--- src/rtl/decode_queue_pkg.sv ---
// rtl/decode_queue_pkg.sv - shared decode types, field positions and the empty-record default
package decode_queue_pkg;

    localparam int TYPE_LSB    = 0;
    localparam int SUBTYPE_LSB = 2;
    localparam int REG_LSB     = 5;
    localparam int IMM_LSB     = 8;

    typedef enum logic [2:0] {
        ALU_SL, ALU_SR, ALU_ADD, ALU_SUB, ALU_AND, ALU_OR, ALU_XOR, ALU_MUL
    } alu_operation_t;

    typedef enum logic {ALU_RX, ALU_IMMEDIATE} alu_operand_t;

    typedef enum logic {RF_MUX_ALU, RF_MUX_MEM} rf_mux_src_t;

    typedef enum logic [1:0] {CORE_NOP, CORE_HALT, CORE_RESET} core_special_operation_t;

    typedef enum logic [1:0] {RASTER_CMD_FILL, RASTER_CMD_POINT, RASTER_CMD_LINE} raster_command_t;

    // The immediate is width-parametrised, so it travels beside this record in the queue.
    typedef struct packed {
        logic [1:0]              inst_type;
        logic [2:0]              inst_subtype;
        logic [2:0]              rf_write_addr;
        logic [2:0]              rx_addr;
        alu_operation_t          alu_operation;
        alu_operand_t            alu_operand;
        rf_mux_src_t             rf_mux_src;
        core_special_operation_t core_special_op;
        raster_command_t         gpu_command;
        logic                    submit;
        logic                    illegal;
    } decoded_inst_t;

    localparam decoded_inst_t DECODE_EMPTY_DEFAULT = '{
        inst_type:       2'd0,
        inst_subtype:    3'd0,
        rf_write_addr:   3'd0,
        rx_addr:         3'd0,
        alu_operation:   ALU_SL,
        alu_operand:     ALU_RX,
        rf_mux_src:      RF_MUX_ALU,
        core_special_op: CORE_NOP,
        gpu_command:     RASTER_CMD_FILL,
        submit:          1'b0,
        illegal:         1'b0
    };

endpackage

--- src/rtl/decode_queue_fifo.sv ---
// rtl/decode_queue_fifo.sv - DEPTH x WIDTH register FIFO with count, pointer wrap and flush
module decode_queue_fifo #(
    parameter int WIDTH = 8,
    parameter int DEPTH = 2
) (
    input  logic             clk,
    input  logic             rst,
    input  logic             flush,
    input  logic             wr_valid,
    input  logic [WIDTH-1:0] wr_data,
    output logic             wr_ready,
    output logic             rd_valid,
    output logic [WIDTH-1:0] rd_data,
    input  logic             rd_ready
);

    localparam int PTR_W = (DEPTH > 1) ? $clog2(DEPTH) : 1;
    localparam int CNT_W = $clog2(DEPTH + 1);

    logic [WIDTH-1:0] mem_q [DEPTH];
    logic [WIDTH-1:0] mem_d [DEPTH];
    logic [PTR_W-1:0] wr_ptr_q, wr_ptr_d, rd_ptr_q, rd_ptr_d;
    logic [CNT_W-1:0] count_q, count_d;
    logic             wr_fire, rd_fire;

    function automatic logic [PTR_W-1:0] ptr_inc(input logic [PTR_W-1:0] p);
        return (p == PTR_W'(DEPTH - 1)) ? '0 : p + 1'b1;
    endfunction

    // Readiness depends only on stored count and flush, never on the consumer side.
    assign wr_ready = (count_q < CNT_W'(DEPTH)) & ~flush;
    assign rd_valid = (count_q != '0);
    assign rd_data  = mem_q[rd_ptr_q];
    assign wr_fire  = wr_valid & wr_ready;
    assign rd_fire  = rd_valid & rd_ready & ~flush;

    always_comb begin
        mem_d    = mem_q;
        wr_ptr_d = wr_ptr_q;
        rd_ptr_d = rd_ptr_q;
        count_d  = count_q;
        if (flush) begin
            wr_ptr_d = '0;
            rd_ptr_d = '0;
            count_d  = '0;
        end else begin
            if (wr_fire) begin
                mem_d[wr_ptr_q] = wr_data;
                wr_ptr_d        = ptr_inc(wr_ptr_q);
            end
            if (rd_fire) begin
                rd_ptr_d = ptr_inc(rd_ptr_q);
            end
            count_d = count_q + CNT_W'(wr_fire) - CNT_W'(rd_fire);
        end
    end

    always_ff @(posedge clk or posedge rst) begin
        if (rst) begin
            for (int i = 0; i < DEPTH; i++) begin
                mem_q[i] <= '0;
            end
            wr_ptr_q <= '0;
            rd_ptr_q <= '0;
            count_q  <= '0;
        end else begin
            mem_q    <= mem_d;
            wr_ptr_q <= wr_ptr_d;
            rd_ptr_q <= rd_ptr_d;
            count_q  <= count_d;
        end
    end

endmodule

--- src/rtl/decode_queue.sv ---
// rtl/decode_queue.sv - single-cycle instruction decode feeding a DEPTH-entry record queue
module decode_queue
    import decode_queue_pkg::*;
#(
    parameter int INST_WIDTH = 16,
    parameter int DEPTH      = 2
) (
    input  logic                    clk,
    input  logic                    rst,
    input  logic                    flush,
    input  logic                    inst_valid,
    input  logic [INST_WIDTH-1:0]   inst,
    output logic                    inst_ready,
    output logic                    dec_valid,
    input  logic                    dec_ready,
    output logic [INST_WIDTH-9:0]   immediate,
    output logic [1:0]              inst_type,
    output logic [2:0]              inst_subtype,
    output logic [2:0]              rf_write_addr,
    output logic [2:0]              rX_addr,
    output alu_operation_t          alu_operation,
    output alu_operand_t            alu_operand,
    output rf_mux_src_t             rf_mux_src,
    output core_special_operation_t core_special_op,
    output raster_command_t         gpu_command,
    output logic                    gpu_submit,
    output logic                    illegal
);

    localparam int IMM_WIDTH = INST_WIDTH - 8;
    localparam int REC_WIDTH = IMM_WIDTH + $bits(decoded_inst_t);

    decoded_inst_t          dec_rec, fifo_rec, head_rec;
    logic [IMM_WIDTH-1:0]   fifo_imm;
    logic [REC_WIDTH-1:0]   fifo_rd_data;
    logic [1:0]             f_type;
    logic [2:0]             f_sub, f_reg;

    assign f_type = inst[TYPE_LSB +: 2];
    assign f_sub  = inst[SUBTYPE_LSB +: 3];
    assign f_reg  = inst[REG_LSB +: 3];

    always_comb begin
        dec_rec               = DECODE_EMPTY_DEFAULT;
        dec_rec.inst_type     = f_type;
        dec_rec.inst_subtype  = f_sub;
        dec_rec.alu_operation = alu_operation_t'(f_sub);
        case (f_type)
            2'b11: dec_rec.alu_operand = ALU_IMMEDIATE;
            2'b10: begin
                dec_rec.rf_write_addr = f_reg;
                dec_rec.rx_addr       = f_reg;
            end
            2'b01: begin
                if (f_sub == 3'b000) begin
                    dec_rec.rf_write_addr = f_reg;
                end else begin
                    dec_rec.rx_addr = f_reg;
                    if (f_sub == 3'b001) dec_rec.rf_mux_src = RF_MUX_MEM;
                end
            end
            default: ;
        endcase
        if (f_type == 2'b00 && f_sub == 3'b111) begin
            case (f_reg)
                3'b000:  dec_rec.core_special_op = CORE_NOP;
                3'b001:  dec_rec.core_special_op = CORE_HALT;
                3'b111:  dec_rec.core_special_op = CORE_RESET;
                default: dec_rec.illegal         = 1'b1;
            endcase
        end
        // Only a legal raster op carries the submit bit; it is acted on at dequeue time.
        if (f_type == 2'b11 && f_sub == 3'b111) begin
            case (f_reg)
                3'b000: begin dec_rec.gpu_command = RASTER_CMD_FILL;  dec_rec.submit = 1'b1; end
                3'b001: begin dec_rec.gpu_command = RASTER_CMD_POINT; dec_rec.submit = 1'b1; end
                3'b010: begin dec_rec.gpu_command = RASTER_CMD_LINE;  dec_rec.submit = 1'b1; end
                default: dec_rec.illegal = 1'b1;
            endcase
        end
    end

    decode_queue_fifo #(
        .WIDTH (REC_WIDTH),
        .DEPTH (DEPTH)
    ) u_fifo (
        .clk      (clk),
        .rst      (rst),
        .flush    (flush),
        .wr_valid (inst_valid),
        .wr_data  ({inst[INST_WIDTH-1:IMM_LSB], dec_rec}),
        .wr_ready (inst_ready),
        .rd_valid (dec_valid),
        .rd_data  (fifo_rd_data),
        .rd_ready (dec_ready)
    );

    assign {fifo_imm, fifo_rec} = fifo_rd_data;
    assign head_rec  = dec_valid ? fifo_rec : DECODE_EMPTY_DEFAULT;
    assign immediate = dec_valid ? fifo_imm : '0;

    assign inst_type       = head_rec.inst_type;
    assign inst_subtype    = head_rec.inst_subtype;
    assign rf_write_addr   = head_rec.rf_write_addr;
    assign rX_addr         = head_rec.rx_addr;
    assign alu_operation   = head_rec.alu_operation;
    assign alu_operand     = head_rec.alu_operand;
    assign rf_mux_src      = head_rec.rf_mux_src;
    assign core_special_op = head_rec.core_special_op;
    assign gpu_command     = head_rec.gpu_command;
    assign illegal         = head_rec.illegal;
    assign gpu_submit      = dec_valid & dec_ready & head_rec.submit & ~flush;

endmodule

--- config.mk ---
export PLATFORM = asap7
export DESIGN_NAME = decode_queue
export DESIGN_NICKNAME = d
export VERILOG_FILES = /design/src/rtl/decode_queue_pkg.sv /design/src/rtl/decode_queue_fifo.sv /design/src/rtl/decode_queue.sv
export SDC_FILE = /design/constraint.sdc
export NUM_CORES = 1
export LEC_CHECK = 0
export ABC_CLOCK_PERIOD_IN_PS = 470
export BUFFER_PORTS_ARGS = -buffer_cell BUFx3_ASAP7_75t_R
export CAP_MARGIN = 15
export CORE_MARGIN = 0.75
export CORE_UTILIZATION = 50
export CORNER = BC
export CTS_CLUSTER_DIAMETER = 40
export DETAILED_ROUTE_END_ITERATION = 12
export GPL_TIMING_DRIVEN = 0
export PLACE_DENSITY_LB_ADDON = 0.12
export SYNTH_ARGS = -nofsm -noshare
export SYNTH_HDL_FRONTEND = slang
export SYNTH_SLANG_ARGS = --single-unit
export TNS_END_PERCENT = 50
--- constraint.sdc ---
# times in ps, capacitances in fF
create_clock -name clk -period 470 [get_ports clk]
set_input_delay 47 -clock clk [delete_from_list [all_inputs] [get_ports clk]]
set_output_delay 47 -clock clk [all_outputs]
set_load 2 [all_outputs]
==> metrics.cfg, run 1 <==
[timing]
finalHoldViolCount=0
period_needed_ps=268.1
setup_viol=0
worstMarginPinSlew_ps=72.86
worst_slack_ps=201.9
finalMaxSlewViolations=0
max_slew_margin_pct=77.23
rsz0062_at_grt=false
period_share_pct=57.05
tns_ps=0
fmax_ghz=3.730
fin_skew_ps=3.968

[finish]
fill_cells=509
fin_cells=521
seq_area_um2=21.99
drive_above_1_share_pct=40.35
post-route-util_pct=62.81
finalNetCount=467
syn_to_final_growth_pct=22.94
diodes=0
multi_input_area_um2=20.02

[setup_path]
critPathKind=reg2out
cp_max_fo=10
cp-end-kind=output pin
arrival_ps=221
startpoint_type=flip-flop
worstPathRequired_ps=423

[logic_synthesis]
synth_area_per_cell_um2=0.1398
async_flop_share_pct=100.0
ys.flop_type=DFFASRHQNx1
synth.distinct_cells=30
ys_ff_latch=58
yosysWarnings=1
synth.yosys.seq_area_share_pct=47.65
synth_cells=330
syn_area_um2=46.15

[pwr]
cellPowerDensity_mw_per_mm2=9483
ir_worst_vdd_mv=2.436
p_leak_nw=29.55
fin_total_pwr_uw=538.0

[drt]
dr.first_iter.drc_count=54
drtPass1Iterations=2
vias=3412
drc_errors=0
postRouteAntennaNets=0
wl_um=919
avgRoutedWirePerCell_um=1.764
viasPerCell=6.549

[die]
placementRows=35
io_pins=53
dieHeight_um=11.11
start_util_pct=51.09
fp.dieW_um=11.11
die_area_um2=123.3
core_um2=90.32

[clock_network]
clock_path_buffers=2
worstSkewPairLatency_ps=45
clk_pin_slew_ps=24
clock-sinks=58
holdBufCountCts=0
cts_resized=0
ctsRootBufferMaster=BUFx2
cts_tree=done
cts-htree-levels=3
cts_buffers=9
cts_setup_buffers=0

[placed_design]
gp_congestion=0.5435
preCtsSetupSlack_ps=253.5
placedCellCount=505
portBuffers=47
hpwl_um=649.7

[flow_run]
cap_viol_max_count=0

[worst_hold_path]
hold_class=in2async

[grt]
grt_start_max_net_pins=40
grtUsageTotal_pct=9.421
grt_pass1_wl_mm=1.465
grt_overflow=0
grt_pass1_vias=3076

[outcome]
status=completed

-- cells in the mapped netlist, drive strengths merged, types with 2 or more instances --
library cell | number | share of area, %
DFFASRHQN | 58 | 48
NAND2 | 53 | 10
INV | 45 | 4.3
OA21 | 31 | 6.9
BUF | 26 | 4.6
OA211 | 26 | 6.6
AND2 | 18 | 3.7
AO21 | 14 | 2.7
AO22 | 12 | 3.4
AND3 | 11 | 2.1
OR2 | 9 | 1.7
NOR2 | 7 | 1.3
AND4 | 4 | 0.88
OR3 | 4 | 0.82
OAI21 | 2 | 0.51
XNOR2 | 2 | 0.70
-- final timing paths --
check	from	to	slack, ps	cells past startpoint
setup / recovery	u_fifo.count_q[1]	inst_subtype[2]	202	6
hold / removal	rst	u_fifo.mem_q[52]	12	2
max in group asynchronous	rst	u_fifo.mem_q[32]	399	3
setup reg to reg	u_fifo.count_q[1]	u_fifo.mem_q[17]	289	6
min in group clk	inst[11]	u_fifo.mem_q[55]	14	2
hold reg to reg	u_fifo.mem_q[34]	u_fifo.mem_q[34]	42	1
-- final cells by class --
type | instances | share of cell area (%)
repair buffers | 48 | 7.813
clock buffers | 13 | 2.416
tie cells | 58 | 4.472
multi-input cells | 200 | 35.29
well taps | 70 | 3.598
plain buffers | 26 | 3.752
inverters | 45 | 3.495
flip-flops and latches | 58 | 38.76
clock inverters | 3 | 0.4112
-- report_power, final --
group          switching [mW]  total, mW  internal (mW)  leakage (nW)
sequential             0.0228      0.223          0.200          6.60
clock                  0.0721      0.142         0.0697          1.21
combinational          0.0801      0.173         0.0930          21.7
total                   0.175      0.538          0.363          29.5
-- critical path, cell delays in order, from the launching register on --
cell	delay (ps)
DFFASRHQNx1	46
BUFx6f	18
NAND2x1	21
BUFx2	30
OA211x2	31
BUFx2	14
BUFx3	13
-- metal layers --
layer / wire length, µm / vias to the layer above / share of wire (%) / GRT usage (%)
M1: - / 1256 / - / -
M2: 359 / 1898 / 39 / 22.92
M3: 433 / 218 / 47 / 17.63
M5: 31 / 0 / 3.4 / 2.905
M6: 0 / 0 / 0 / 0
M4: 96 / 40 / 10 / 3.024
M7: 0 / - / 0 / 0
-- flip-flops by register name, summed over array words and instances, names as in the netlist --
| register | count |
|---|---|
| u_fifo.mem_q | 54 |
| u_fifo.count_q | 2 |
| u_fifo.rd_ptr_q | 1 |
| u_fifo.wr_ptr_q | 1 |
-- cell usage in the layout, fill, tap and decap left out, types with 4 or more instances in the layout --
master / n
AND4x1: 4
AND2x2: 16
OA211x2: 26
AO22x1: 12
INVx1: 44
TIEHIx1: 58
BUFx3: 53
DFFASRHQNx1: 58
AND3x1: 11
NOR2x1: 7
OR2x2: 9
AO21x1: 12
OA21x2: 31
BUFx2: 28
NAND2x1: 52
-- cell families (layout without fill, tap and decap cells) --
logic type	after synthesis	count (layout)	synth area share, %
AND/OR/NAND/NOR	110	110	21.74
AO/OA/AOI/OAI	88	88	20.95
buffers and inverters	71	135	8.878
flip-flops	58	58	47.65
XOR/XNOR	2	2	0.6951
other	1	58	0.09479
-- through the flow --
stage,hold WS (ps),cell area [µm²]
global placement,40.59,54.79
finish,11.59,56.73
CTS,11.83,56.73
global route,9.462,56.73
floorplan,39.51,48.64
detailed placement,41.39,55.13
(Power assumes the default switching activity.)
==> inputs of run 2 (changes only) <==
--- a/config.mk
+++ b/config.mk
@@ -5,7 +5,8 @@
 export SDC_FILE = /design/constraint.sdc
 export NUM_CORES = 1
 export LEC_CHECK = 0
-export ABC_CLOCK_PERIOD_IN_PS = 470
+export ABC_AREA = 1
+export ABC_CLOCK_PERIOD_IN_PS = 270
 export BUFFER_PORTS_ARGS = -buffer_cell BUFx3_ASAP7_75t_R
 export CAP_MARGIN = 15
 export CORE_MARGIN = 0.75
==> constraint.sdc (replaced) <==
# times in ps, capacitances in fF
create_clock -name clk -period 270 [get_ports clk]
set_input_delay 27 -clock clk [delete_from_list [all_inputs] [get_ports clk]]
set_output_delay 27 -clock clk [all_outputs]
set_load 2 [all_outputs]
==> metrics.cfg, run 2 <==
[finish]
final_cell_mix=NAND2x1, DFFASRHQNx1, TIEHIx1  ; was DFFASRHQNx1, TIEHIx1, BUFx3
design_area_um2=60.87  ; was 56.73 µm²
drive_above_1_share_pct=34.89  ; was 40.35%
syn_to_final_growth_pct=25.11  ; was 22.94%
regMostFlops=u_fifo.mem_q  ; unchanged
largestRegisters=u_fifo.mem_q x54, u_fifo.count_q x2  ; unchanged
finalNetCount=509  ; was 467
largest_reg_flops=54  ; unchanged
diodes=0  ; unchanged
final_common_cell=NAND2x1
multi_input_area_um2=22.07  ; was 20.02 µm²
seq_area_um2=21.99  ; unchanged
fill_cells=530  ; was 509
post-route-util_pct=63.72  ; was 62.81%

[drt]
vias=3617  ; was 3412
wl_m2_um=381  ; was 359 µm
avgRoutedWirePerCell_um=1.777  ; was 1.764 µm
wl_m3_um=492  ; was 433 µm
dr.first_iter.drc_count=95  ; was 54
postRouteAntennaNets=0  ; unchanged
viasPerCell=6.402  ; was 6.549
drtPass1Iterations=4  ; was 2
wl_mm=1.004  ; was 919 µm
drc_errors=0  ; unchanged
m4_length_um=97  ; was 96 µm

[placed_design]
portBuffers=50  ; was 47
hpwl_um=716.7  ; was 649.7 µm
postPlaceCellArea_um2=57.96  ; was 55.13 µm²
gp_congestion=0.5784  ; was 0.5435

[logic_synthesis]
synth.distinct_cells=24  ; was 30
synth_top_cells_by_area=DFFASRHQNx1, NAND2x1, OAI21x1  ; was DFFASRHQNx1, NAND2x1, OA21x2
ys.flop_type=DFFASRHQNx1  ; unchanged
synth_fa_ha_area_share_pct=0  ; unchanged
synth.yosys.seq_area_share_pct=45.19  ; was 47.65%
yosysTopAreaCellShare_pct=45.19  ; was 47.65%
ys_ff_latch=58  ; unchanged
netlist_top_cells_count=NAND2x1, DFFASRHQNx1, INVx1, OA21x2, OAI21x1  ; was DFFASRHQNx1, NAND2x1, INVx1, OA21x2, OA211x2
yosys.area.top_type=DFFASRHQNx1  ; unchanged
synth_area_per_cell_um2=0.1394  ; was 0.1398 µm²
yosysWarnings=1  ; unchanged
async_flop_share_pct=100.0  ; unchanged
synth_compound_area_share_pct=24.51  ; was 20.95%
synth_simple_gate_area_share_pct=20.86  ; was 21.74%
synth.most_common_cell=NAND2x1  ; was DFFASRHQNx1
synth_comb_area_leader=compound AO/OA/AOI/OAI gates  ; was simple AND/OR/NAND/NOR gates
synth-xor-area-share_pct=0  ; was 0.6951%
syn_area_um2=48.65  ; was 46.15 µm²
synth_cells=349  ; was 330

[flow_run]
cap_viol_max_count=0  ; unchanged

[grt]
grt_use_m3_pct=20.06  ; was 17.63%
grt_use_m4_pct=2.653  ; was 3.024%
grt_start_max_net_pins=39  ; was 40
grt_pass1_wl_mm=1.611  ; was 1.465 mm
use_m2_pct=24.09  ; was 22.92%
grt_overflow=0  ; unchanged
grt_busiest_layer=M2  ; unchanged
grtUsageTotal_pct=10.19  ; was 9.421%
grt_pass1_vias=3321  ; was 3076

[clock_network]
cts_tree=done  ; unchanged
cts_setup_buffers=0  ; unchanged
holdBufCountCts=14  ; was 0
clock_path_buffers=2  ; unchanged
ctsRootBufferMaster=BUFx2  ; unchanged
worstSkewPairLatency_ps=46  ; was 45 ps
clk_pin_slew_ps=27  ; was 24 ps
cts_buffers=9  ; unchanged
cts_resized=0  ; unchanged
cts-htree-levels=3  ; unchanged
clock-sinks=58  ; unchanged

[die]
core_um2=95.53  ; was 90.32 µm²
placementRows=36  ; was 35
io_pins=53  ; unchanged
fp.dieW_um=11.36  ; was 11.11 µm
dieHeight_um=11.36  ; was 11.11 µm
start_util_pct=50.93  ; was 51.09%
die_area_um2=129.1  ; was 123.3 µm²

[setup_path]
critPathKind=reg2out  ; unchanged
critPathTopFamily=buffers and inverters  ; unchanged
crit_chain=NAND2x1 -> BUFx2 -> OA211x2 -> BUFx2 -> BUFx3  ; was BUFx6f -> NAND2x1 -> BUFx2 -> OA211x2 -> BUFx2 -> BUFx3
startpoint_type=flip-flop  ; unchanged
max_stage_delay_ps=55  ; was 46 ps
critPathSlowestCell=DFFASRHQNx1  ; unchanged
worstPathRequired_ps=243  ; was 423 ps
arrival_ps=220  ; was 221 ps
crit_buf_inv=3  ; was 4
path_common_cell=BUFx2  ; unchanged
cp_max_fo=10  ; unchanged
cp-end-kind=output pin  ; unchanged

[timing]
setup_viol=0  ; unchanged
period_share_pct=91.61
max_slew_margin_pct=76.14  ; was 77.23%
worstMarginPinSlew_ps=76.36  ; was 72.86 ps
rsz0062_at_grt=false  ; unchanged
tns_ps=0  ; unchanged
fmax_ghz=4.043
fin_skew_ps=3.736  ; was 3.968 ps
finalMaxSlewViolations=0  ; unchanged
finalHoldViolCount=0  ; unchanged
period_needed_ps=247.4

[pwr]
p_leak_nw=31.26  ; was 29.55 nW
cellPowerDensity_mw_per_mm2=16860  ; was 9483 mW/mm²
ir_worst_vdd_mv=4.939  ; was 2.436 mV
fin_total_pwr_mw=1.027  ; was 538.0 µW

[outcome]
status=completed  ; unchanged

[worst_hold_path]
hold_class=in2reg  ; was in2async

[run 2: worst paths after layout]
| path | slack, ps | to | cells past startpoint | startpoint |
|---|---|---|---|---|
| worst max register to register | 86 | u_fifo.mem_q[18] | 6 | u_fifo.wr_ptr_q |
| worst min register to register | 49 | u_fifo.mem_q[6] | 3 | u_fifo.mem_q[6] |
| worst min-delay path | 3 | u_fifo.mem_q[22] | 3 | inst[8] |
| max in group asynchronous | 196 | u_fifo.mem_q[45] | 5 | rst |
| min in group asynchronous | 12 | u_fifo.mem_q[59] | 4 | rst |
| worst max-delay path | 23 | inst_subtype[2] | 5 | u_fifo.count_q[1] |
[run 2: worst min-delay path, stage by stage]
cell    delay, ps
BUFx2          11
BUFx3          12
OA21x2         16
[run 2: report_power, final]
part	switching, mW	internal, mW
sequential	0.0445	0.346
combinational	0.197	0.211
clock	0.142	0.0859
total	0.384	0.643
[run 2: cells by family (layout without fill, tap and decap cells)]
group           after synthesis  count (layout)
simple gates                111             111
flops                        58              58
buf+inv                      69             156
other cells                   1              58
compound gates              110             110
[run 2: layout make-up]
class                      count  share of cell area [%]
multi-input combinational    221                   36.26
sequential                    58                   36.12
timing repair buffer          71                   10.11
buffer                        26                   4.359
tie                           58                   4.168
tap                           72                   3.449
inverter                      43                   3.138
clock buffer                  10                   1.461
clock inverter                 6                  0.9341
[run 2: metrics by stage]
| stage | hold WS, ps | setup slack, ps | instances |
|---|---|---|---|
| 2_1_floorplan | 21.03 | 98.90 | 406 |
| 3_3_place_gp | 37.61 | 77.09 | 528 |
| 3_5_place_dp | 38.22 | 77.00 | 529 |
| 4_1_cts | 0.4658 | 22.64 | 559 |
| 5_1_grt | 0.1312 | 13.19 | 565 |
| 6_report | 3.350 | 22.64 | 565 |
[run 2: per-layer routing]
| layer | share of wire [%] | vias up |
|---|---|---|
| M6 | 0 | 0 |
| M5 | 3.2 | 0 |
| M3 | 49 | 219 |
| M1 | - | 1354 |
| M7 | 0 | - |
| M4 | 9.7 | 39 |
| M2 | 38 | 2005 |
==> inputs of run 3 (changes only) <==
--- a/config.mk
+++ b/config.mk
@@ -6,7 +6,7 @@
 export NUM_CORES = 1
 export LEC_CHECK = 0
 export ABC_AREA = 1
-export ABC_CLOCK_PERIOD_IN_PS = 270
+export ABC_CLOCK_PERIOD_IN_PS = 298
 export BUFFER_PORTS_ARGS = -buffer_cell BUFx3_ASAP7_75t_R
 export CAP_MARGIN = 15
 export CORE_MARGIN = 0.75
@@ -16,6 +16,7 @@
 export DETAILED_ROUTE_END_ITERATION = 12
 export GPL_TIMING_DRIVEN = 0
 export PLACE_DENSITY_LB_ADDON = 0.12
+export SLEW_MARGIN = 20
 export SYNTH_ARGS = -nofsm -noshare
 export SYNTH_HDL_FRONTEND = slang
 export SYNTH_SLANG_ARGS = --single-unit
==> constraint.sdc (replaced) <==
# times in ps, capacitances in fF
create_clock -name clk -period 298 [get_ports clk]
set_input_delay 29.8 -clock clk [delete_from_list [all_inputs] [get_ports clk]]
set_output_delay 29.8 -clock clk [all_outputs]
set_load 2 [all_outputs]
==> metrics.cfg, run 3 (same netlist as run 2, synthesis figures left out) <==
[outcome]
status=completed  ; unchanged

[drt]
drc_errors=0  ; unchanged
wl_mm=1.006  ; was 1.004 mm
vias=3575  ; was 3617
dr.first_iter.drc_count=67  ; was 95
drtPass1Iterations=4  ; unchanged
postRouteAntennaNets=0  ; unchanged
viasPerCell=6.395  ; was 6.402
avgRoutedWirePerCell_um=1.800  ; was 1.777 µm

[timing]
finalHoldViolCount=0  ; unchanged
rsz0062_at_grt=false  ; unchanged
period_needed_ps=250.8
worstMarginPinSlew_ps=111.3  ; was 76.36 ps
tns_ps=0  ; unchanged
finalMaxSlewViolations=0  ; unchanged
fmax_ghz=3.988
hold_ws_ps=5.071  ; was 3.350 ps
fin_skew_ps=3.997  ; was 3.736 ps
max_slew_margin_pct=65.23  ; was 76.14%
setup_viol=0  ; unchanged
period_share_pct=84.15

[die]
placementRows=36  ; unchanged
core_um2=95.53  ; unchanged
io_pins=53  ; unchanged
fp.dieW_um=11.36  ; unchanged
start_util_pct=50.93  ; unchanged
die_area_um2=129.1  ; unchanged
dieHeight_um=11.36  ; unchanged

[grt]
grt_overflow=0  ; unchanged
grt_pass1_vias=3361  ; was 3321
grt_start_max_net_pins=32  ; was 39
grtUsageTotal_pct=10.18  ; was 10.19%
grt_pass1_wl_mm=1.614  ; was 1.611 mm

[placed_design]
gp_congestion=0.5784  ; unchanged
postPlaceCellArea_um2=57.96  ; unchanged
hpwl_um=725.9  ; was 716.7 µm
portBuffers=50  ; unchanged

[finish]
final_cell_mix=NAND2x1, DFFASRHQNx1, TIEHIx1  ; unchanged
finalNetCount=503  ; was 509
largest_reg_flops=54  ; unchanged
drive_above_1_share_pct=34.09  ; was 34.89%
largestRegisters=u_fifo.mem_q x54, u_fifo.count_q x2  ; unchanged
syn_to_final_growth_pct=24.09  ; was 25.11%
regMostFlops=u_fifo.mem_q  ; unchanged
final_common_cell=NAND2x1  ; unchanged
diodes=0  ; unchanged
design_area_um2=60.38  ; was 60.87 µm²

[flow_run]
cap_viol_max_count=0  ; unchanged

[setup_path]
critPathSlowestCell=DFFASRHQNx1  ; unchanged
r2r_slack_ps=112  ; was 86 ps
critPathTopFamily=buffers and inverters  ; unchanged
worstPathRequired_ps=268  ; was 243 ps
max_stage_delay_ps=55  ; about the same
arrival_ps=221  ; was 220 ps
cp_max_fo=10  ; unchanged
critPathKind=reg2out  ; unchanged
startpoint_type=flip-flop  ; unchanged
path_common_cell=BUFx2  ; unchanged
crit_buf_inv=3  ; unchanged
crit_chain=NAND2x1 -> BUFx2 -> OA211x2 -> BUFx2 -> BUFx3  ; unchanged
cp-end-kind=output pin  ; unchanged

[clock_network]
cts-htree-levels=3  ; unchanged
clock-sinks=58  ; unchanged
worstSkewPairLatency_ps=46  ; about the same
cts_buffers=9  ; unchanged
clock_path_buffers=2  ; unchanged
cts_setup_buffers=0  ; unchanged
ctsRootBufferMaster=BUFx2  ; unchanged
cts_tree=done  ; unchanged
clk_pin_slew_ps=27  ; about the same

[pwr]
cellPowerDensity_mw_per_mm2=15250  ; was 16860 mW/mm²
ir_worst_vdd_mv=4.314  ; was 4.939 mV
fin_total_pwr_uw=921.0  ; was 1.027 mW
p_leak_nw=30.92  ; was 31.26 nW

[worst_hold_path]
hold_class=in2reg  ; unchanged

==> run 3: changes by cell type in the layout (fill, tap and decap cells not counted) <==
cell / delta
BUFx12: -1
BUFx8: +1
BUFx2: -6
==> run 3: final cells by class <==
cell class	instances	area [µm²]
clock inverter	6	0.5686
fill	528	35.15
multi-input combinational	221	22.07
clock buffer	10	0.8311
tie	58	2.537
timing repair buffer	65	5.715
tap	72	2.100
sequential	58	21.99
inverter	43	1.910
buffer	26	2.654
==> run 3: where the power goes <==
group | leakage (nW) | switching [mW] | internal (mW)
sequential | 6.58 | 0.0404 | 0.313
combinational | 23.4 | 0.179 | 0.190
clock | 0.984 | 0.127 | 0.0701
==> run 3: worst paths after layout <==
kind,from,to,cells past startpoint
setup / recovery,u_fifo.count_q[1],inst_subtype[2],5
hold / removal,inst[1],u_fifo.mem_q[21],2
setup reg to reg,u_fifo.wr_ptr_q,u_fifo.mem_q[18],6
hold reg to reg,u_fifo.mem_q[6],u_fifo.mem_q[6],3
max in group asynchronous,rst,u_fifo.mem_q[45],4
min in group asynchronous,rst,u_fifo.mem_q[55],3
==> run 3: per-layer routing <==
| metal | track usage [%] | routed length, µm | vias up |
|---|---|---|---|
| M7 | 0 | 0 | - |
| M6 | 0 | 0 | 0 |
| M5 | 3.316 | 30 | 0 |
| M4 | 2.109 | 93 | 40 |
| M3 | 20.52 | 509 | 200 |
| M2 | 23.86 | 372 | 1993 |
| M1 | - | - | 1342 |
==> run 3: through the flow <==
stage | cells | util, % | worst slack [ps]
2_1_floorplan | 406 | - | 124.1
3_3_place_gp | 528 | 60.32 | 102.3
3_5_place_dp | 529 | 60.67 | 101.3
4_1_cts | 558 | 63.13 | 46.60
5_1_grt | 559 | 63.20 | 37.85
6_report | 559 | 63.20 | 47.25
==> run 3: timing repair <==
item	in CTS	in global routing
hold buffers	13	1
endpoints found under the hold margin	22	1
gates resized for setup	0	0
endpoints found under the setup margin	0	0
==> run 3: worst register-to-register path, stage delays in order, from the launching register on <==
cell         delay (ps)
DFFASRHQNx1          42
BUFx2                23
INVx1                18
NAND2x1              21
BUFx6f               21
BUFx3                25
OA21x2               23
